$ cat src/rtl/spi_resp_pkg.sv
// Shared types and constants for the SPI frame responder.
`timescale 1ns/1ps
package spi_resp_pkg;

  typedef enum logic [2:0] {
    StIdle,
    StCmd,
    StHeader,
    StPayload,
    StTail
  } resp_state_t;

  localparam logic [7:0] CMD_VIDEO     = 8'h01;
  localparam logic [7:0] CMD_AUDIO     = 8'h02;
  localparam logic [7:0] HDR_VIDEO_DEF = 8'hFF;
  localparam logic [7:0] HDR_AUDIO_DEF = 8'hFE;

endpackage

$ cat src/rtl/spi_frame_responder_if.sv
// SPI pins, byte-source handshakes and status flags of the frame responder.
`timescale 1ns/1ps
interface spi_frame_responder_if;
   logic       SPI_clk;
   logic       chip_select;
   logic       MOSI;
   logic       MISO;
   logic [7:0] vid_data;
   logic       vid_valid;
   logic       vid_ready;
   logic [7:0] aud_data;
   logic       aud_valid;
   logic       aud_ready;
   logic       busy;
   logic       frame_done;
   logic       frame_abort;
   logic       underrun;

   modport master (
      output SPI_clk, chip_select, MOSI, vid_data, vid_valid, aud_data, aud_valid,
      input  MISO, vid_ready, aud_ready, busy, frame_done, frame_abort, underrun
   );

   modport slave (
      input  SPI_clk, chip_select, MOSI, vid_data, vid_valid, aud_data, aud_valid,
      output MISO, vid_ready, aud_ready, busy, frame_done, frame_abort, underrun
   );
endinterface

$ cat src/rtl/spi_sync_edge.sv
// Two-flop synchronizer with registered rise/fall strobes aligned to the synced level change.
`timescale 1ns/1ps
module spi_sync_edge #(
   parameter logic ResetVal = 1'b0
) (
   input  logic CLK_40,
   input  logic reset_n,
   input  logic async_sig,
   output logic rise,
   output logic fall
);
   logic meta_q;
   logic sync_q;

   always_ff @(posedge CLK_40 or negedge reset_n) begin
      if (!reset_n) begin
         meta_q <= ResetVal;
         sync_q <= ResetVal;
         rise   <= 1'b0;
         fall   <= 1'b0;
      end else begin
         meta_q <= async_sig;
         sync_q <= meta_q;
         rise   <= meta_q & ~sync_q;
         fall   <= ~meta_q & sync_q;
      end
   end
endmodule

$ cat src/rtl/spi_frame_responder.sv
// SPI mode-0 responder: decodes a command byte, answers with header plus video/audio payload.
`timescale 1ns/1ps
module spi_frame_responder
   import spi_resp_pkg::*;
#(
   parameter int unsigned VIDEO_BYTES = 1200,
   parameter int unsigned AUDIO_BYTES = 64,
   parameter logic [7:0]  HDR_VIDEO   = HDR_VIDEO_DEF,
   parameter logic [7:0]  HDR_AUDIO   = HDR_AUDIO_DEF
) (
   input logic                  CLK_40,
   input logic                  reset_n,
   spi_frame_responder_if.slave bus
);
   localparam int unsigned     CntW   = $clog2(VIDEO_BYTES + 1);
   localparam logic [CntW-1:0] VidLen = CntW'(VIDEO_BYTES);
   localparam logic [CntW-1:0] AudLen = CntW'(AUDIO_BYTES);

   logic sck_rise, sck_fall, cs_rise, cs_fall;
   logic mosi_meta, mosi_sync;

   resp_state_t     state;
   logic [7:0]      cmd_sr;
   logic [7:0]      tx_sr;
   logic [2:0]      bit_cnt;
   logic [CntW-1:0] byte_cnt;
   logic            cmd_full, sel_video, done_seen;
   logic            busy_q, vid_ready_q, aud_ready_q, frame_done_q, frame_abort_q, underrun_q;

   logic [CntW-1:0] frame_len;
   logic            last_byte, src_valid;
   logic [7:0]      src_data;

   spi_sync_edge #(.ResetVal(1'b0)) u_sck_sync (
      .CLK_40    (CLK_40),
      .reset_n   (reset_n),
      .async_sig (bus.SPI_clk),
      .rise      (sck_rise),
      .fall      (sck_fall)
   );

   spi_sync_edge #(.ResetVal(1'b1)) u_cs_sync (
      .CLK_40    (CLK_40),
      .reset_n   (reset_n),
      .async_sig (bus.chip_select),
      .rise      (cs_rise),
      .fall      (cs_fall)
   );

   always_ff @(posedge CLK_40 or negedge reset_n) begin
      if (!reset_n) begin
         mosi_meta <= 1'b0;
         mosi_sync <= 1'b0;
      end else begin
         mosi_meta <= bus.MOSI;
         mosi_sync <= mosi_meta;
      end
   end

   always_comb begin
      frame_len = sel_video ? VidLen : AudLen;
      last_byte = (byte_cnt == frame_len);
      src_valid = sel_video ? bus.vid_valid : bus.aud_valid;
      src_data  = sel_video ? bus.vid_data  : bus.aud_data;
   end

   always_ff @(posedge CLK_40 or negedge reset_n) begin
      if (!reset_n) begin
         state         <= StIdle;
         cmd_sr        <= '0;
         tx_sr         <= '0;
         bit_cnt       <= '0;
         byte_cnt      <= '0;
         cmd_full      <= 1'b0;
         sel_video     <= 1'b0;
         done_seen     <= 1'b0;
         busy_q        <= 1'b0;
         vid_ready_q   <= 1'b0;
         aud_ready_q   <= 1'b0;
         frame_done_q  <= 1'b0;
         frame_abort_q <= 1'b0;
         underrun_q    <= 1'b0;
      end else begin
         vid_ready_q   <= 1'b0;
         aud_ready_q   <= 1'b0;
         frame_done_q  <= 1'b0;
         frame_abort_q <= 1'b0;
         // Deselect takes priority over any SCK edge seen in the same cycle.
         if (cs_rise && state != StIdle) begin
            state         <= StIdle;
            tx_sr         <= '0;
            busy_q        <= 1'b0;
            frame_abort_q <= ~done_seen;
         end else begin
            unique case (state)
               StIdle: begin
                  if (cs_fall) begin
                     state      <= StCmd;
                     busy_q     <= 1'b1;
                     tx_sr      <= '0;
                     cmd_sr     <= '0;
                     bit_cnt    <= '0;
                     byte_cnt   <= '0;
                     cmd_full   <= 1'b0;
                     sel_video  <= 1'b0;
                     done_seen  <= 1'b0;
                     underrun_q <= 1'b0;
                  end
               end
               StCmd: begin
                  if (sck_rise && !cmd_full) begin
                     cmd_sr  <= {cmd_sr[6:0], mosi_sync};
                     bit_cnt <= bit_cnt + 3'd1;
                     if (bit_cnt == 3'd7) cmd_full <= 1'b1;
                  end else if (sck_fall && cmd_full) begin
                     // The complete byte is acted on at the boundary fall that loads the header.
                     unique case (cmd_sr)
                        CMD_VIDEO: begin
                           sel_video <= 1'b1;
                           tx_sr     <= HDR_VIDEO;
                           state     <= StHeader;
                        end
                        CMD_AUDIO: begin
                           sel_video <= 1'b0;
                           tx_sr     <= HDR_AUDIO;
                           state     <= StHeader;
                        end
                        default: state <= StTail;
                     endcase
                  end
               end
               StHeader, StPayload: begin
                  if (sck_rise) begin
                     bit_cnt <= bit_cnt + 3'd1;
                     if (state == StPayload && bit_cnt == 3'd7 && last_byte) begin
                        frame_done_q <= 1'b1;
                        done_seen    <= 1'b1;
                     end
                  end else if (sck_fall) begin
                     if (bit_cnt != 3'd0) begin
                        tx_sr <= {tx_sr[6:0], 1'b0};
                     end else if (last_byte) begin
                        state <= StTail;
                        tx_sr <= '0;
                     end else begin
                        state    <= StPayload;
                        byte_cnt <= byte_cnt + CntW'(1);
                        if (src_valid) begin
                           tx_sr       <= src_data;
                           vid_ready_q <= sel_video;
                           aud_ready_q <= ~sel_video;
                        end else begin
                           tx_sr      <= '0;
                           underrun_q <= 1'b1;
                        end
                     end
                  end
               end
               StTail: ;
               default: state <= StIdle;
            endcase
         end
      end
   end

   assign bus.MISO        = tx_sr[7];
   assign bus.busy        = busy_q;
   assign bus.vid_ready   = vid_ready_q;
   assign bus.aud_ready   = aud_ready_q;
   assign bus.frame_done  = frame_done_q;
   assign bus.frame_abort = frame_abort_q;
   assign bus.underrun    = underrun_q;
endmodule

$ cat src/flat_wrapper.sv
// flat-port wrapper written by rule: the top's interface ports become plain ports
module spi_frame_responder_flat import spi_resp_pkg::*;
#(
   parameter int unsigned VIDEO_BYTES = 1200,
   parameter int unsigned AUDIO_BYTES = 64,
   parameter logic [7:0]  HDR_VIDEO   = HDR_VIDEO_DEF,
   parameter logic [7:0]  HDR_AUDIO   = HDR_AUDIO_DEF
)
  (CLK_40, reset_n, bus_SPI_clk, bus_chip_select, bus_MOSI, bus_vid_data, bus_vid_valid, bus_aud_data, bus_aud_valid, bus_MISO, bus_vid_ready, bus_aud_ready, bus_busy, bus_frame_done, bus_frame_abort, bus_underrun);
  spi_frame_responder_if bus_i ();
  input logic CLK_40;
  input logic reset_n;
  input wire logic [$bits(bus_i.SPI_clk)-1:0] bus_SPI_clk;
  input wire logic [$bits(bus_i.chip_select)-1:0] bus_chip_select;
  input wire logic [$bits(bus_i.MOSI)-1:0] bus_MOSI;
  input wire logic [$bits(bus_i.vid_data)-1:0] bus_vid_data;
  input wire logic [$bits(bus_i.vid_valid)-1:0] bus_vid_valid;
  input wire logic [$bits(bus_i.aud_data)-1:0] bus_aud_data;
  input wire logic [$bits(bus_i.aud_valid)-1:0] bus_aud_valid;
  output wire logic [$bits(bus_i.MISO)-1:0] bus_MISO;
  output wire logic [$bits(bus_i.vid_ready)-1:0] bus_vid_ready;
  output wire logic [$bits(bus_i.aud_ready)-1:0] bus_aud_ready;
  output wire logic [$bits(bus_i.busy)-1:0] bus_busy;
  output wire logic [$bits(bus_i.frame_done)-1:0] bus_frame_done;
  output wire logic [$bits(bus_i.frame_abort)-1:0] bus_frame_abort;
  output wire logic [$bits(bus_i.underrun)-1:0] bus_underrun;
  assign bus_i.SPI_clk = bus_SPI_clk;
  assign bus_i.chip_select = bus_chip_select;
  assign bus_i.MOSI = bus_MOSI;
  assign bus_i.vid_data = bus_vid_data;
  assign bus_i.vid_valid = bus_vid_valid;
  assign bus_i.aud_data = bus_aud_data;
  assign bus_i.aud_valid = bus_aud_valid;
  assign bus_MISO = bus_i.MISO;
  assign bus_vid_ready = bus_i.vid_ready;
  assign bus_aud_ready = bus_i.aud_ready;
  assign bus_busy = bus_i.busy;
  assign bus_frame_done = bus_i.frame_done;
  assign bus_frame_abort = bus_i.frame_abort;
  assign bus_underrun = bus_i.underrun;
  spi_frame_responder #(.VIDEO_BYTES(VIDEO_BYTES), .AUDIO_BYTES(AUDIO_BYTES), .HDR_VIDEO(HDR_VIDEO), .HDR_AUDIO(HDR_AUDIO)) u_core (.CLK_40(CLK_40), .reset_n(reset_n), .bus(bus_i));
endmodule
$ cat config.mk
export PLATFORM = asap7
export DESIGN_NAME = spi_frame_responder_flat
export DESIGN_NICKNAME = d
export VERILOG_FILES = /design/src/rtl/spi_resp_pkg.sv /design/src/rtl/spi_frame_responder_if.sv /design/src/rtl/spi_sync_edge.sv /design/src/rtl/spi_frame_responder.sv /design/src/flat_wrapper.sv
export SDC_FILE = /design/constraint.sdc
export NUM_CORES = 1
export LEC_CHECK = 0
export BUFFER_PORTS_ARGS = -buffer_cell BUFx2_ASAP7_75t_R
export CORE_UTILIZATION = 55
export CORNER = TC
export CTS_CLUSTER_DIAMETER = 20
export DETAILED_ROUTE_END_ITERATION = 8
export HOLD_SLACK_MARGIN = 10.0
export PLACE_DENSITY = 0.87
export SYNTH_ARGS = -nofsm -noshare
export SYNTH_HDL_FRONTEND = slang
export SYNTH_SLANG_ARGS = --single-unit
export TNS_END_PERCENT = 10
$ cat constraint.sdc
# times in ps, capacitances in fF
create_clock -name CLK_40 -period 330 [get_ports CLK_40]
set_input_delay 99 -clock CLK_40 [delete_from_list [all_inputs] [get_ports CLK_40]]
set_output_delay 99 -clock CLK_40 [all_outputs]
set_load 2 [all_outputs]
Yosys cells after proc, flatten, opt, wreduce, memory -nomap -nowiden
Index checks and enable logic that the tools add are counted.
- word-level logic and storage cells: 168
- output and inout bits: 7
- bits of input ports: 23
- flip-flop bits (word level): 52
- bitwise gates (word level): 11
- add/sub/neg operators: 2
- reduce and logical (&&, ||, !) cells: 27
- eq/ne operators: 29
- mux-type cells: 75
- operators with widths (kind ; number):
    2-to-1 mux 8 bit ; 11
    2-to-1 mux 11 bit ; 6
    2-to-1 mux 3 bit ; 12
    2-to-1 mux 1 bit ; 35
    one-hot mux 8 bit (2 select lines) ; 2
    one-hot mux 8 bit (3 select lines) ; 1
    one-hot mux 11 bit (2 select lines) ; 1
    AND reduction 7 bit ; 3
    != test 2 bit (second input constant) ; 8
    != test 3 x 2 -> 1 bit (second input constant) ; 5
    AND reduction 5 bit ; 3
    one-hot mux 3 bit (4 select lines) ; 1
    adder 11 x 1 -> 11 bit (second input constant) ; 1
    equality test 11 bit ; 1
    != test 2 x 1 -> 1 bit (second input constant) ; 5
    one-hot mux 1 bit (2 select lines) ; 5
    one-hot mux 3 bit (3 select lines) ; 1
    nonzero test 3 bit ; 3
    equality test 8 x 1 -> 1 bit (second input constant) ; 1
    equality test 8 x 2 -> 1 bit (second input constant) ; 1
    AND reduction 8 bit ; 1
    nonzero test 2 bit ; 4
    NOT 1 bit ; 7
    equality test 3 x 2 -> 1 bit (second input constant) ; 2
    other kinds (14) ; 24

Longest topological paths before layout
Gate-level depths: netlist of the first run.
- depth in word-level cells: 8
- gate-level depth with buffers: 7
- gate-level depth less buffers: 5

Cells and area by module
Synthesis of the first run repeated with hierarchy kept, for this count alone.
- cell total of the unflattened synthesis: 294
- area, all modules: 42.734 um2
- by module, submodules not included (module ; cells each ; area each (um2) ; sequential area each (um2) ; instances):
    spi_frame_responder ; 274 ; 38.797 ; 16.680 ; 1
    spi_sync_edge ; 10 ; 1.968 ; 1.516 ; 2

Worst setup path before layout of the first run
OpenSTA, ideal clock, no wires.
- kind: reg-to-reg
- from: register u_core.state[2]
- to: register u_core.byte_cnt[10]
- cell stages (with the launch flop): 6
- library setup time: 22.8 ps
- setup slack: 47.6 ps
- arrival time: 259.6 ps
- clock period less this slack: 282.4 ps
- path through: DFFASRHQNx1 > INVx1 > OR3x1 > AO32x1 > OR5x1 > OAI21x1
- cells in the longest elaborated chain, start to end: 4
- ends and longest elaborated chain (element ; RTL line ; RTL):
    start, declared ; spi_frame_responder.sv:22 ; resp_state_t state;
    start signal, assigned ; spi_frame_responder.sv:69 ; state <= StIdle;
    start signal, assigned ; spi_frame_responder.sv:90 ; state <= StIdle;
    start signal, assigned ; spi_frame_responder.sv:98 ; state <= StCmd;
    equality test 3 x 2 -> 1 bit or nonzero test 3 bit (tied branches) ; spi_frame_responder.sv:95, spi_frame_responder.sv:89 ;
    OR reduction 2 bit or logical AND 1 bit (tied branches) ; spi_frame_responder.sv:95, spi_frame_responder.sv:89 ;
    != test 2 bit (no line) (tied with other cells) ; - ;
    AND reduction 7 bit (no line) ; - ;
    end signal, assigned ; spi_frame_responder.sv:147 ; byte_cnt <= byte_cnt + CntW'(1);
    end, declared ; spi_frame_responder.sv:26 ; logic [CntW-1:0] byte_cnt;
Parallel ways exist; a longest one is shown, timed or not.
A chain may end at the register's enable or synchronous reset.

Final worst setup path of the first run
- from: register u_core.state[1]
- to: register u_core.byte_cnt[8]
The elaborated chain is that of the path after synthesis.

==> flow_summary.rst, run 1 <==
.. list-table::
   :header-rows: 1

   * - Metric
     - Value
   * - Number of distinct library cells after synthesis
     - 33
   * - Area of the mapped netlist
     - 43.2 µm²
   * - Total routed wirelength
     - 819 µm
   * - Count of buffers inserted at the top-level ports
     - 29
   * - Width of the die
     - 10.9 µm
   * - Min-delay worst type
     - input pin to flop
   * - Area fraction of the dominant cell type after synthesis
     - 45.6%
   * - Setup crit start kind
     - flop
   * - Cts-stage hold buffer count
     - 0
   * - Sequence of cells on the critical path
     - NAND2x1 -> OR3x1 -> BUFx3 -> AOI22x1 -> AO31x2 -> AND3x1
   * - Worst-case clock skew
     - 5.64 ps
   * - Final total power
     - 0.687 mW
   * - Most instantiated library cell after synthesis
     - DFFASRHQNx1_ASAP7_75t_R
   * - #FFs+latches synth
     - between 50 and 60
   * - Post-route minimum period
     - around 310 ps
   * - Worst Path Max Fanout
     - 12
   * - Area of the die
     - around 120 µm²
   * - Crit path max-delay cell type
     - DFFASRHQNx1_ASAP7_75t_R
   * - Final GP Congestion
     - 0.575
   * - TritonCTS clock tree
     - built
   * - Area added between synthesis and finish
     - 16.7%
   * - Placement row count
     - 32
   * - H-tree levels
     - 2
   * - Final setup fails
     - 0
   * - Core area
     - 76.0 µm²
   * - Final routed DRC violation total
     - 0
   * - Post-CTS setup buffers
     - 0
   * - First-pass GRT wire length
     - roughly 1.3 mm
   * - Top-Level Pins
     - 30
   * - Number of CTS-inserted buffers
     - 5
   * - Slew Limit Fails
     - 0
   * - Category of cells accounting for the largest share of critical-path delay
     - flip-flops
   * - Max Buffers Root-to-Sink
     - 2
   * - First-iteration detailed-routing DRC count
     - 83
   * - # diodes
     - 0
   * - Clock-pin slew of the registers on the worst-case setup and hold paths
     - 42 ps
   * - Part of the Yosys area used for sequential elements
     - a little under half
   * - Flip-flop cell with the highest count after synthesis
     - DFFASRHQNx1_ASAP7_75t_R
   * - Worst ir drop on vdd
     - about 3.7 mV
   * - Power density relative to cell area
     - between 10000 and 15000 nW/µm²
   * - Mapped Avg Cell Area
     - 0.148 µm²
   * - Worst rel slew slack
     - 57.7%
   * - Die boundary height
     - between 10 and 15 µm
   * - Number of standard cells after synthesis
     - just under 300
   * - Run status
     - completed
   * - Average wire per cell in the routed design
     - 1.84 µm
   * - Sequential cell area
     - 19.7 µm²
   * - Footprint of the multi-input gates
     - 20.7 µm²
   * - Endpoint kind of the worst setup timing path
     - flop
   * - Peak clock frequency supported by timing
     - approximately 3200 MHz
   * - Crit path buf inv count
     - 1
   * - Hold Vio Cnt, Final
     - 0
   * - Clock latency on the worst-skew pair
     - around 57 ps
   * - Remaining number of nets flagged by the antenna check after routing
     - 0
   * - Top post-synthesis cells by area
     - DFFASRHQNx1_ASAP7_75t_R (46%), INVx1_ASAP7_75t_R (4.4%), OA21x2_ASAP7_75t_R (3.5%), AND2x2_ASAP7_75t_R (3.2%), AO31x2_ASAP7_75t_R (3.2%)
   * - Fill cell instance count of the final layout
     - 355
   * - Vias after detailed routing
     - 3191
   * - Data arrival time of the worst path
     - between 300 and 400 ps
   * - Total number of nets in the final design
     - 405
   * - Crit path largest cell delay
     - 93 ps
   * - WS Path Type
     - flop to flop
   * - Share of flip-flops with an asynchronous set or reset
     - 100%
   * - LEAKAGE
     - 32.5 nW
   * - Post-cts sizing count
     - 0
   * - Global router's overall resource usage
     - 8.55%
   * - Synth Warn #
     - 1
   * - Post-route clock period utilization
     - roughly 93%
   * - Proportion of layout cells with a drive suffix above 1
     - a little over a quarter
   * - Unrepaired setup endpoints after global routing
     - no
   * - CTS Sinks
     - 52
   * - Data required, critical path
     - 371 ps
   * - Cell chosen for the clock root
     - BUFx2_ASAP7_75t_R
   * - First-pass DRT Iterations
     - 4
   * - Via-per-instance ratio
     - slightly above 7
   * - Via count of the first global-routing pass
     - 2913
   * - Count of maximum capacitance violations
     - 0
   * - Transition time at the pin with the least slew margin
     - 135 ps
   * - Commonest cells in the netlist
     - DFFASRHQNx1_ASAP7_75t_R (52), INVx1_ASAP7_75t_R (43), AND2x2_ASAP7_75t_R (16), AO21x1_ASAP7_75t_R (15), OA21x2_ASAP7_75t_R (15)
   * - Sum of overflow across all layers after global routing
     - 0
   * - Initial standard-cell utilization of the core
     - 56.8%
   * - HPWL after DPL
     - 641 µm
   * - Aggregate negative setup slack
     - 0 ps
   * - Maximum number of pins on one net before global-route repair
     - 29
   * - Biggest area consumer among synthesized cells
     - DFFASRHQNx1_ASAP7_75t_R
==> cell type report <==
| cell class | count | share of cell area, % |
|---|---|---|
| clock buffer | 7 | 1.27 |
| inverter | 43 | 3.73 |
| multi-input combinational | 185 | 41.0 |
| sequential | 52 | 39.1 |
| tap | 64 | 3.70 |
| tie | 52 | 4.51 |
| timing repair buffer | 43 | 6.73 |
==> worst paths after layout <==
path,from,endpoint,slack [ps],cells past startpoint
max in group asynchronous,reset_n,u_core.byte_cnt[0]$_DFFE_PN0P_,182,2
min in group asynchronous,reset_n,u_core.byte_cnt[10]$_DFFE_PN0P_,53,1
hold / removal,bus_SPI_clk,u_core.u_sck_sync.meta_q$_DFF_PN0_,34,1
setup reg to reg,u_core.state[1]$_DFFE_PN0P_,u_core.byte_cnt[8]$_DFFE_PN0P_,22,6
setup / recovery,u_core.state[1]$_DFFE_PN0P_,u_core.byte_cnt[8]$_DFFE_PN0P_,22,6
hold reg to reg,u_core.mosi_meta$_DFF_PN0_,u_core.mosi_sync$_DFF_PN0_,46,1
==> layer usage <==
layer / wire length [µm] / GRT usage, % / vias up
M1: - / - / 1181
M2: 274 / 19.1 / 1739
M3: 422 / 17.7 / 236
M4: 86 / 2.14 / 35
M5: 34 / 2.67 / 0
M6: 0 / 0 / 0
M7: 0 / 0 / -
==> logic make-up (layout without fill, tap and decap cells) <==
logic type | after synthesis | in the layout | synth area share (%)
other | 1 | 52 | 0.101
AOI/OAI and AO/OA | 87 | 87 | 25.5
buffers and inverters | 54 | 93 | 6.48
xor gates and xnor gates | 1 | 1 | 0.371
DFF | 52 | 52 | 45.6
and+or+nand+nor | 97 | 97 | 21.9
==> per-stage QoR <==
stage	setup slack [ps]	hold WS (ps)	util, %	instance area [µm²]	std cells
global placement	39.1	48.2	65.5	49.8	439
finish	22.3	34.1	66.3	50.4	446
floorplan	47.6	46.6	-	45.5	343
detailed placement	33.6	48.6	65.5	49.8	439
CTS	26.1	33.2	66.3	50.4	446
global route	13.5	30.3	66.3	50.4	446
==> placed cells by master (no fill, tap or decap), types with 2 or more instances in the layout <==
master,netlist,routed
DFFASRHQNx1_ASAP7_75t_R,52,52
TIEHIx1_ASAP7_75t_R,1,52
INVx1_ASAP7_75t_R,43,43
BUFx2_ASAP7_75t_R,7,35
AND2x2_ASAP7_75t_R,16,16
OA21x2_ASAP7_75t_R,15,15
AO21x1_ASAP7_75t_R,15,15
BUFx3_ASAP7_75t_R,3,13
OR3x1_ASAP7_75t_R,12,12
NOR2x1_ASAP7_75t_R,11,11
NAND2x1_ASAP7_75t_R,11,11
AND3x1_ASAP7_75t_R,11,11
AO32x1_ASAP7_75t_R,11,11
AOI21x1_ASAP7_75t_R,10,10
AND4x1_ASAP7_75t_R,8,8
AO221x1_ASAP7_75t_R,8,8
OR4x1_ASAP7_75t_R,7,7
OA211x2_ASAP7_75t_R,7,7
AO31x2_ASAP7_75t_R,6,6
NAND3x1_ASAP7_75t_R,5,5
OAI21x1_ASAP7_75t_R,5,5
OR2x2_ASAP7_75t_R,5,5
OR5x1_ASAP7_75t_R,4,4
AND5x1_ASAP7_75t_R,4,4
OA31x2_ASAP7_75t_R,2,2
OAI22x1_ASAP7_75t_R,2,2
AOI221x1_ASAP7_75t_R,2,2
NOR3x1_ASAP7_75t_R,2,2
AOI22x1_ASAP7_75t_R,2,2
AOI211x1_ASAP7_75t_R,2,2
==> registers in the layout, indices dropped and copies added, names as in the netlist, 3 cells and up <==
| signal | flops |
|---|---|
| u_core.byte_cnt | 11 |
| u_core.tx_sr | 8 |
| u_core.state | 3 |
| u_core.cmd_sr | 8 |
| u_core.bit_cnt | 3 |
==> where the power goes <==
group / switching [mW] / internal (mW) / total, mW
Clock: 0.0533 / 0.0312 / 0.0845
Combinational: 0.197 / 0.157 / 0.353
Sequential: 0.0442 / 0.205 / 0.249
Total: 0.294 / 0.393 / 0.687
(Power assumes the default switching activity.)
==> run 2: changes to the inputs <==
--- a/config.mk
+++ b/config.mk
@@ -5,7 +5,7 @@
 export SDC_FILE = /design/constraint.sdc
 export NUM_CORES = 1
 export LEC_CHECK = 0
-export BUFFER_PORTS_ARGS = -buffer_cell BUFx2_ASAP7_75t_R
+export BUFFER_PORTS_ARGS = -buffer_cell BUFx3_ASAP7_75t_R
 export CORE_UTILIZATION = 55
 export CORNER = TC
 export CTS_CLUSTER_DIAMETER = 20
==> run 2 against run 1 <==
Against the previous run:
- sequential cell count unchanged
- final area increased by 0.87%
- utilization increased by 0.58 points
- clock skew is 2.4 ps higher
- fmax is 2.2% lower
- clock power up 4.7%
- critical path type unchanged
- highest routed layer unchanged
==> flow_summary.rst, run 2 (same netlist as run 1, synthesis figures left out) <==
.. list-table::
   :header-rows: 1

   * - Metric
     - Value
   * - First-pass GRT wire length
     - around 1.3 mm
   * - Initial standard-cell utilization of the core
     - 56.8%
   * - Switching component of the power
     - 0.298 mW
   * - Number of CTS-inserted buffers
     - 5
   * - H-tree levels
     - 2
   * - Category of cells accounting for the largest share of critical-path delay
     - flip-flops
   * - Placement row count
     - 32
   * - Hold Vio Cnt, Final
     - 0
   * - Cts-stage hold buffer count
     - 0
   * - Final cell utilization of the core
     - 66.9%
   * - First-pass DRT Iterations
     - 3
   * - Transition time at the pin with the least slew margin
     - 126 ps
   * - Width of the die
     - 10.9 µm
   * - Post-CTS setup buffers
     - 0
   * - WS Path Type
     - flop to flop
   * - Maximum number of pins on one net before global-route repair
     - slightly above 40
   * - Most flops, register
     - u_core.byte_cnt
   * - LEAKAGE
     - about 34 nW
   * - Total number of nets in the final design
     - a little over 400
   * - Clock-pin slew of the registers on the worst-case setup and hold paths
     - 48 ps
   * - Final routed DRC violation total
     - 0
   * - Worst rel slew slack
     - ~61%
   * - Total routed wirelength
     - 800 µm
   * - Die boundary height
     - 10.9 µm
   * - TritonCTS clock tree
     - built
   * - Data arrival time of the worst path
     - 359 ps
   * - Clock latency on the worst-skew pair
     - 60 ps
   * - Slew Limit Fails
     - 0
   * - Power density relative to cell area
     - about 14000 nW/µm²
   * - CTS Sinks
     - between 50 and 60
   * - Internal power summed over all cells
     - 0.393 mW
   * - Cell count of the worst reg-to-reg path
     - 6
   * - Hold Crit Depth
     - 1
   * - Final setup fails
     - 0
   * - Cell Count, Final, Fillers Out
     - 447
   * - Top-Level Pins
     - 30
   * - Core area
     - 76.0 µm²
   * - Post-route minimum period
     - ~310 ps
   * - Area of the die
     - roughly 120 µm²
   * - Unrepaired setup endpoints after global routing
     - no
   * - Setup crit start kind
     - flop
   * - Post-cts sizing count
     - 0
   * - Start of the worst register-to-register path
     - u_core.state[1]$_DFFE_PN0P_
   * - Total M3 wirelength after detailed routing
     - 417 µm
   * - Via count of the first global-routing pass
     - a little under 3000
   * - Highest-count cells in the layout ignoring fill and taps
     - DFFASRHQNx1_ASAP7_75t_R (52), TIEHIx1_ASAP7_75t_R (52), INVx1_ASAP7_75t_R (43), BUFx3_ASAP7_75t_R (43), AND2x2_ASAP7_75t_R (16)
   * - Data required, critical path
     - 374 ps
   * - Reg2Reg Setup Slack
     - roughly 16 ps
   * - # diodes
     - 0
   * - Combinational Power Share
     - between 50% and 60%
   * - Final GP Congestion
     - 0.564
   * - HPWL after DPL
     - 617 µm
   * - Max Buffers Root-to-Sink
     - 2
   * - Global router's overall resource usage
     - roughly 8.4%
   * - Min-delay worst type
     - input pin to flop
   * - Switch share
     - 43.2%
   * - Proportion of layout cells with a drive suffix above 1
     - roughly 27%
   * - Peak clock frequency supported by timing
     - 3180 MHz
   * - Place WS
     - 27.5 ps
   * - Endpoint kind of the worst setup timing path
     - flop
   * - Wire length on M2
     - 274 µm
   * - Cell chosen for the clock root
     - BUFx2_ASAP7_75t_R
   * - Via-per-instance ratio
     - about 7
   * - Aggregate negative setup slack
     - 0 ps
   * - First-iteration detailed-routing DRC count
     - 78
   * - Post-route clock period utilization
     - 95.3%
   * - M4 routed wirelength
     - 73 µm
   * - Vias after detailed routing
     - approximately 3100
   * - Worst Path Max Fanout
     - 12
   * - Run status
     - completed
   * - Number of placed cells counting well taps
     - 439
   * - Average wire per cell in the routed design
     - ~1.8 µm
   * - Largest registers
     - u_core.byte_cnt x11, u_core.cmd_sr x8, u_core.tx_sr x8
   * - Startpoint of the tightest hold check path
     - bus_MOSI
   * - Sequential group share of total power
     - ~36%
   * - Hold endpoint
     - u_core.mosi_meta$_DFF_PN0_
   * - Remaining number of nets flagged by the antenna check after routing
     - 0
   * - Area added between synthesis and finish
     - 17.7%
   * - Worst-case clock skew
     - between 8 and 9 ps
   * - Worst ir drop on vdd
     - 3.85 mV
   * - Sequence of cells on the critical path
     - NAND2x1 -> OR3x1 -> BUFx3 -> AOI22x1 -> AO31x2 -> AND3x1
   * - Terminus of the critical flop-to-flop path
     - u_core.byte_cnt[8]$_DFFE_PN0P_
   * - Share of total power in the clock network
     - between 10% and 20%
   * - Count of maximum capacitance violations
     - 0
   * - Crit path max-delay cell type
     - DFFASRHQNx1_ASAP7_75t_R
   * - Sum of overflow across all layers after global routing
     - 0
   * - Crit path largest cell delay
     - 97 ps
   * - Count of buffers inserted at the top-level ports
     - 29
   * - Crit path buf inv count
     - 1
   * - Flip-flop count of the largest register, all copies and words added
     - 11
   * - Smallest setup slack after layout
     - 15.5 ps
==> run 2: worst reg2reg max path, delay by kind of cell, from the launching register on <==
| kind | cells | stage delay [ps] |
|---|---|---|
| compound gates | 2 | 85 |
| simple gates | 3 | 88 |
| buf+inv | 1 | 31 |
| flops | 1 | 97 |
==> run 2: layout make-up <==
type / count / area [µm²]
sequential: 52 / 19.7
multi-input combinational: 185 / 20.7
inverter: 43 / 1.88
timing repair buffer: 43 / 3.76
clock buffer: 6 / 0.539
clock inverter: 2 / 0.175
fill: 380 / 25.2
tap: 64 / 1.87
tie: 52 / 2.27
==> run 2: how the worst max path moves through the flow <==
stage / to / depth (start not counted) / start
final: u_core.byte_cnt[8]$_DFFE_PN0P_ / 6 / u_core.state[1]$_DFFE_PN0P_
after global routing: u_core.byte_cnt[8]$_DFFE_PN0P_ / 6 / u_core.state[1]$_DFFE_PN0P_
after CTS: u_core.byte_cnt[8]$_DFFE_PN0P_ / 6 / u_core.state[1]$_DFFE_PN0P_
after detailed placement: u_core.byte_cnt[8]$_DFFE_PN0P_ / 6 / u_core.state[1]$_DFFE_PN0P_
after global placement: u_core.byte_cnt[8]$_DFFE_PN0P_ / 6 / u_core.state[1]$_DFFE_PN0P_
after floorplan: u_core.byte_cnt[10]$_DFFE_PN0P_ / 5 / u_core.state[2]$_DFFE_PN0P_
==> run 2: power by group through the flow <==
stage / Clock (mW) / Combinational, mW / Sequential (mW)
2_1_floorplan: 0 / 0.299 / 0.245
3_3_place_gp: 0 / 0.345 / 0.252
3_5_place_dp: 0 / 0.349 / 0.254
4_1_cts: 0.0898 / 0.351 / 0.248
5_1_grt: 0.0941 / 0.369 / 0.251
6_report: 0.0885 / 0.354 / 0.248
==> run 2: per-layer routing <==
metal  track usage, %  share of wire, %  vias to the layer above
M1                  -                 -                     1182
M2               19.0                34                     1711
M3               17.4                52                      195
M4               1.87               9.1                       27
M5               2.92               4.4                        0
M6                  0                 0                        0
M7                  0                 0                        -
==> run 2: metrics by stage <==
stage | cell area [µm²] | hold WS, ps | power (mW)
after floorplan | 45.5 | 46.6 | 0.544
after detailed placement | 50.2 | 48.3 | 0.603
after global routing | 50.9 | 24.0 | 0.714
after CTS | 50.9 | 28.9 | 0.688
final | 50.9 | 29.2 | 0.691
after global placement | 50.2 | 47.5 | 0.597
==> run 3: changes to the inputs <==
--- a/config.mk
+++ b/config.mk
@@ -5,6 +5,7 @@
 export SDC_FILE = /design/constraint.sdc
 export NUM_CORES = 1
 export LEC_CHECK = 0
+export ABC_AREA = 1
 export BUFFER_PORTS_ARGS = -buffer_cell BUFx3_ASAP7_75t_R
 export CORE_UTILIZATION = 55
 export CORNER = TC
==> run 3 against run 2 <==
Against the previous run:
- routed wire length grew 6.6%
- register-to-register slack lost 5 ps
- die area grew 13%
- non-clock buffer count grew 2
- combinational power grew 32%
- sequential power shrank 14%
- worst hold slack gained 1.4 ps
- largest cell class unchanged
- sequential share of layout area shrank 4.7 points
- sequential cell count is the same
- first-iteration DRC count shrank 27%
- utilization shrank 2.5 points
==> flow_summary.rst, run 3 <==
.. list-table::
   :header-rows: 1

   * - Metric
     - Value
   * - Area of the die
     - 133 µm²
   * - Slew Limit Fails
     - 0
   * - HPWL after DPL
     - 693 µm
   * - Flip-flop count of the largest register, all copies and words added
     - 11
   * - Placement row count
     - 35
   * - Data arrival time of the worst path
     - roughly 360 ps
   * - Via-per-instance ratio
     - 6.42
   * - First-pass GRT wire length
     - approximately 1.5 mm
   * - Area added between synthesis and finish
     - 15.4%
   * - Flip-flop cell with the highest count after synthesis
     - DFFASRHQNx1_ASAP7_75t_R
   * - Worst Path Max Fanout
     - 11
   * - Total routed wirelength
     - 853 µm
   * - Largest registers
     - u_core.byte_cnt x11, u_core.cmd_sr x8, u_core.tx_sr x8
   * - Area of the mapped netlist
     - 50.1 µm²
   * - Number of distinct library cells after synthesis
     - 31
   * - LEAKAGE
     - approximately 42 nW
   * - Worst-case clock skew
     - 6.29 ps
   * - Final routed DRC violation total
     - 0
   * - Part of the Yosys area used for sequential elements
     - 39.3%
   * - Most flops, register
     - u_core.byte_cnt
   * - Remaining number of nets flagged by the antenna check after routing
     - 0
   * - Hold endpoint
     - u_core.mosi_meta$_DFF_PN0_
   * - Die boundary height
     - 11.5 µm
   * - Maximum number of pins on one net before global-route repair
     - 33
   * - Initial standard-cell utilization of the core
     - 55.8%
   * - Clock latency on the worst-skew pair
     - 58 ps
   * - Unrepaired setup endpoints after global routing
     - no
   * - Vias after detailed routing
     - about 3500
   * - #FFs+latches synth
     - 52
   * - Number of standard cells after synthesis
     - ~380
   * - Start of the worst register-to-register path
     - u_core.sel_video$_DFFE_PN0P_
   * - Post-route minimum period
     - between 300 and 400 ps
   * - Max Buffers Root-to-Sink
     - 2
   * - Via count of the first global-routing pass
     - 3289
   * - Cell count of the worst reg-to-reg path
     - 8
   * - H-tree levels
     - 2
   * - Total number of nets in the final design
     - 490
   * - Global router's overall resource usage
     - 8.14%
   * - Power density relative to cell area
     - approximately 13000 nW/µm²
   * - Clock-pin slew of the registers on the worst-case setup and hold paths
     - ~45 ps
   * - Peak clock frequency supported by timing
     - 3130 MHz
   * - Sum of overflow across all layers after global routing
     - 0
   * - Core area
     - 89.8 µm²
   * - Biggest area consumer among synthesized cells
     - DFFASRHQNx1_ASAP7_75t_R
   * - Min-delay worst type
     - input pin to flop
   * - Aggregate negative setup slack
     - 0 ps
   * - Final setup fails
     - 0
   * - Synth Warn #
     - 1
   * - Reg2Reg Setup Slack
     - 11 ps
   * - Proportion of layout cells with a drive suffix above 1
     - about a fifth
   * - Count of buffers inserted at the top-level ports
     - 29
   * - Crit path largest cell delay
     - 87 ps
   * - First-iteration detailed-routing DRC count
     - 57
   * - Average wire per cell in the routed design
     - 1.59 µm
   * - Terminus of the critical flop-to-flop path
     - u_core.state[0]$_DFFE_PN0P_
   * - TritonCTS clock tree
     - built
   * - Worst rel slew slack
     - between 60% and 70%
   * - Startpoint of the tightest hold check path
     - bus_MOSI
   * - CTS Sinks
     - 52
   * - Sequence of cells on the critical path
     - INVx1 -> NOR2x1 -> NAND2x1 -> AOI21x1 -> NAND3x1 -> AND2x4 -> INVx3 -> NAND2x1
   * - Top post-synthesis cells by area
     - DFFASRHQNx1_ASAP7_75t_R (39%), OAI21x1_ASAP7_75t_R (11%), NAND2x1_ASAP7_75t_R (9.1%), NOR2x1_ASAP7_75t_R (6.6%), AOI21x1_ASAP7_75t_R (5.4%)
   * - Final GP Congestion
     - 0.577
   * - Worst ir drop on vdd
     - 4.93 mV
   * - Crit path max-delay cell type
     - DFFASRHQNx1_ASAP7_75t_R
   * - Run status
     - completed
   * - Cell type with the highest occurrence count on the critical path
     - NAND2x1_ASAP7_75t_R
   * - Hold Crit Depth
     - 1
   * - Commonest cells in the netlist
     - DFFASRHQNx1_ASAP7_75t_R (52), NAND2x1_ASAP7_75t_R (52), INVx1_ASAP7_75t_R (47), OAI21x1_ASAP7_75t_R (47), NOR2x1_ASAP7_75t_R (38)
   * - Endpoint kind of the worst setup timing path
     - flop
   * - Setup crit start kind
     - flop
   * - Top-Level Pins
     - 30
   * - Count of maximum capacitance violations
     - 0
   * - WS Path Type
     - flop to flop
   * - Post-route clock period utilization
     - just under 100%
   * - Width of the die
     - 11.5 µm
   * - Mapped Avg Cell Area
     - 0.134 µm²
   * - DP Area
     - 57.0 µm²
   * - Summed area of non-filler cells in the final layout
     - 57.9 µm²
   * - Fill cell instance count of the final layout
     - 454
   * - Post-cts sizing count
     - 0
   * - Cell chosen for the clock root
     - BUFx2_ASAP7_75t_R
   * - Highest-count cells in the layout ignoring fill and taps
     - NAND2x1_ASAP7_75t_R (52), DFFASRHQNx1_ASAP7_75t_R (52), TIEHIx1_ASAP7_75t_R (52)
   * - Share of flip-flops with an asynchronous set or reset
     - 100%
   * - Area fraction of the dominant cell type after synthesis
     - 39.3%
   * - Transition time at the pin with the least slew margin
     - approximately 96 ps
   * - Number of CTS-inserted buffers
     - 5
   * - First-pass DRT Iterations
     - 4
   * - Data required, critical path
     - 369 ps
   * - Hold Vio Cnt, Final
     - 0
   * - # diodes
     - 0
run 3: cell count changes in the layout (fill, tap and decap cells not counted), sizes merged, moves of 8 or more:
cell,previous run,this run
OA21,15,3
NAND2,11,55
OAI21,5,47
AO221,8,0
NOR2,11,38
AOI21,10,23
AO21,15,30
AO32,11,0
INV,45,53
run 3: repair_timing:
item                                   4_1_cts  5_1_grt
setup buffers                                0        1
setup endpoints to repair                    0        1
hold buffers                                 0        0
endpoints found under the hold margin        0        0
run 3: cell families after synthesis:
group / Yosys count / synth area share [%]
AOI/OAI and AO/OA: 105 / 22.7
xor gates and xnor gates: 4 / 1.28
buffers and inverters: 63 / 7.74
DFF: 52 / 39.3
other: 1 / 0.0873
and+or+nand+nor: 150 / 28.9
run 3: layout make-up:
type / instances / area (µm²) / area share (%)
multi-input cells: 259 / 26.5 / 45.8
flip-flops and latches: 52 / 19.7 / 34.1
repair buffers: 45 / 4.17 / 7.21
inverters: 52 / 2.45 / 4.23
tie cells: 52 / 2.27 / 3.93
well taps: 70 / 2.04 / 3.53
clock buffers: 7 / 0.642 / 1.11
clock inverters: 1 / 0.0729 / 0.126
run 3: metrics by stage:
| stage | util (%) | power (mW) | setup slack [ps] | hold slack, ps | std cells |
|---|---|---|---|---|---|
| after detailed placement | 63.5 | 0.685 | 17.6 | 49.6 | 529 |
| final | 64.4 | 0.772 | 10.7 | 30.6 | 538 |
| after floorplan | - | 0.629 | 30.7 | 46.6 | 426 |
| after global placement | 63.5 | 0.679 | 25.4 | 48.5 | 529 |
| after CTS | 64.3 | 0.771 | 11.9 | 28.5 | 537 |
| after global routing | 64.4 | 0.805 | 1.73 | 24.2 | 538 |
run 3: worst max-delay path by stage:
stage                                       startpoint                             to  slack, ps  cells after the start
final                     u_core.sel_video$_DFFE_PN0P_    u_core.state[0]$_DFFE_PN0P_         11                      8
after global routing      u_core.sel_video$_DFFE_PN0P_    u_core.state[0]$_DFFE_PN0P_          2                      8
after CTS                  u_core.state[1]$_DFFE_PN0P_  u_core.bit_cnt[1]$_DFFE_PN0P_         12                      8
after detailed placement  u_core.sel_video$_DFFE_PN0P_    u_core.state[0]$_DFFE_PN0P_         18                      8
after global placement     u_core.state[1]$_DFFE_PN0P_    u_core.state[0]$_DFFE_PN0P_         25                      8
after floorplan            u_core.state[1]$_DFFE_PN0P_   u_core.cmd_sr[2]$_DFFE_PN0P_         31                      9
run 3: report_power, final:
group	switching (mW)	internal, mW
logic	0.302	0.166
clock network	0.0565	0.0324
registers	0.0308	0.183
total	0.390	0.382
run 3: critical path: cells and delay by family (launching register included):
family	cells	cell delay (ps)
flops	1	87
compound gates	1	22
simple gates	5	143
buf+inv	2	46
run 3: routing by layer:
metal	wire length, µm	global-route usage, %	share of wire [%]	up-vias
M7	0	0	0	-
M6	0	0	0	0
M5	16	1.69	1.9	0
M4	94	1.72	11	25
M3	462	18.0	54	217
M2	279	17.9	33	1871
M1	-	-	-	1339
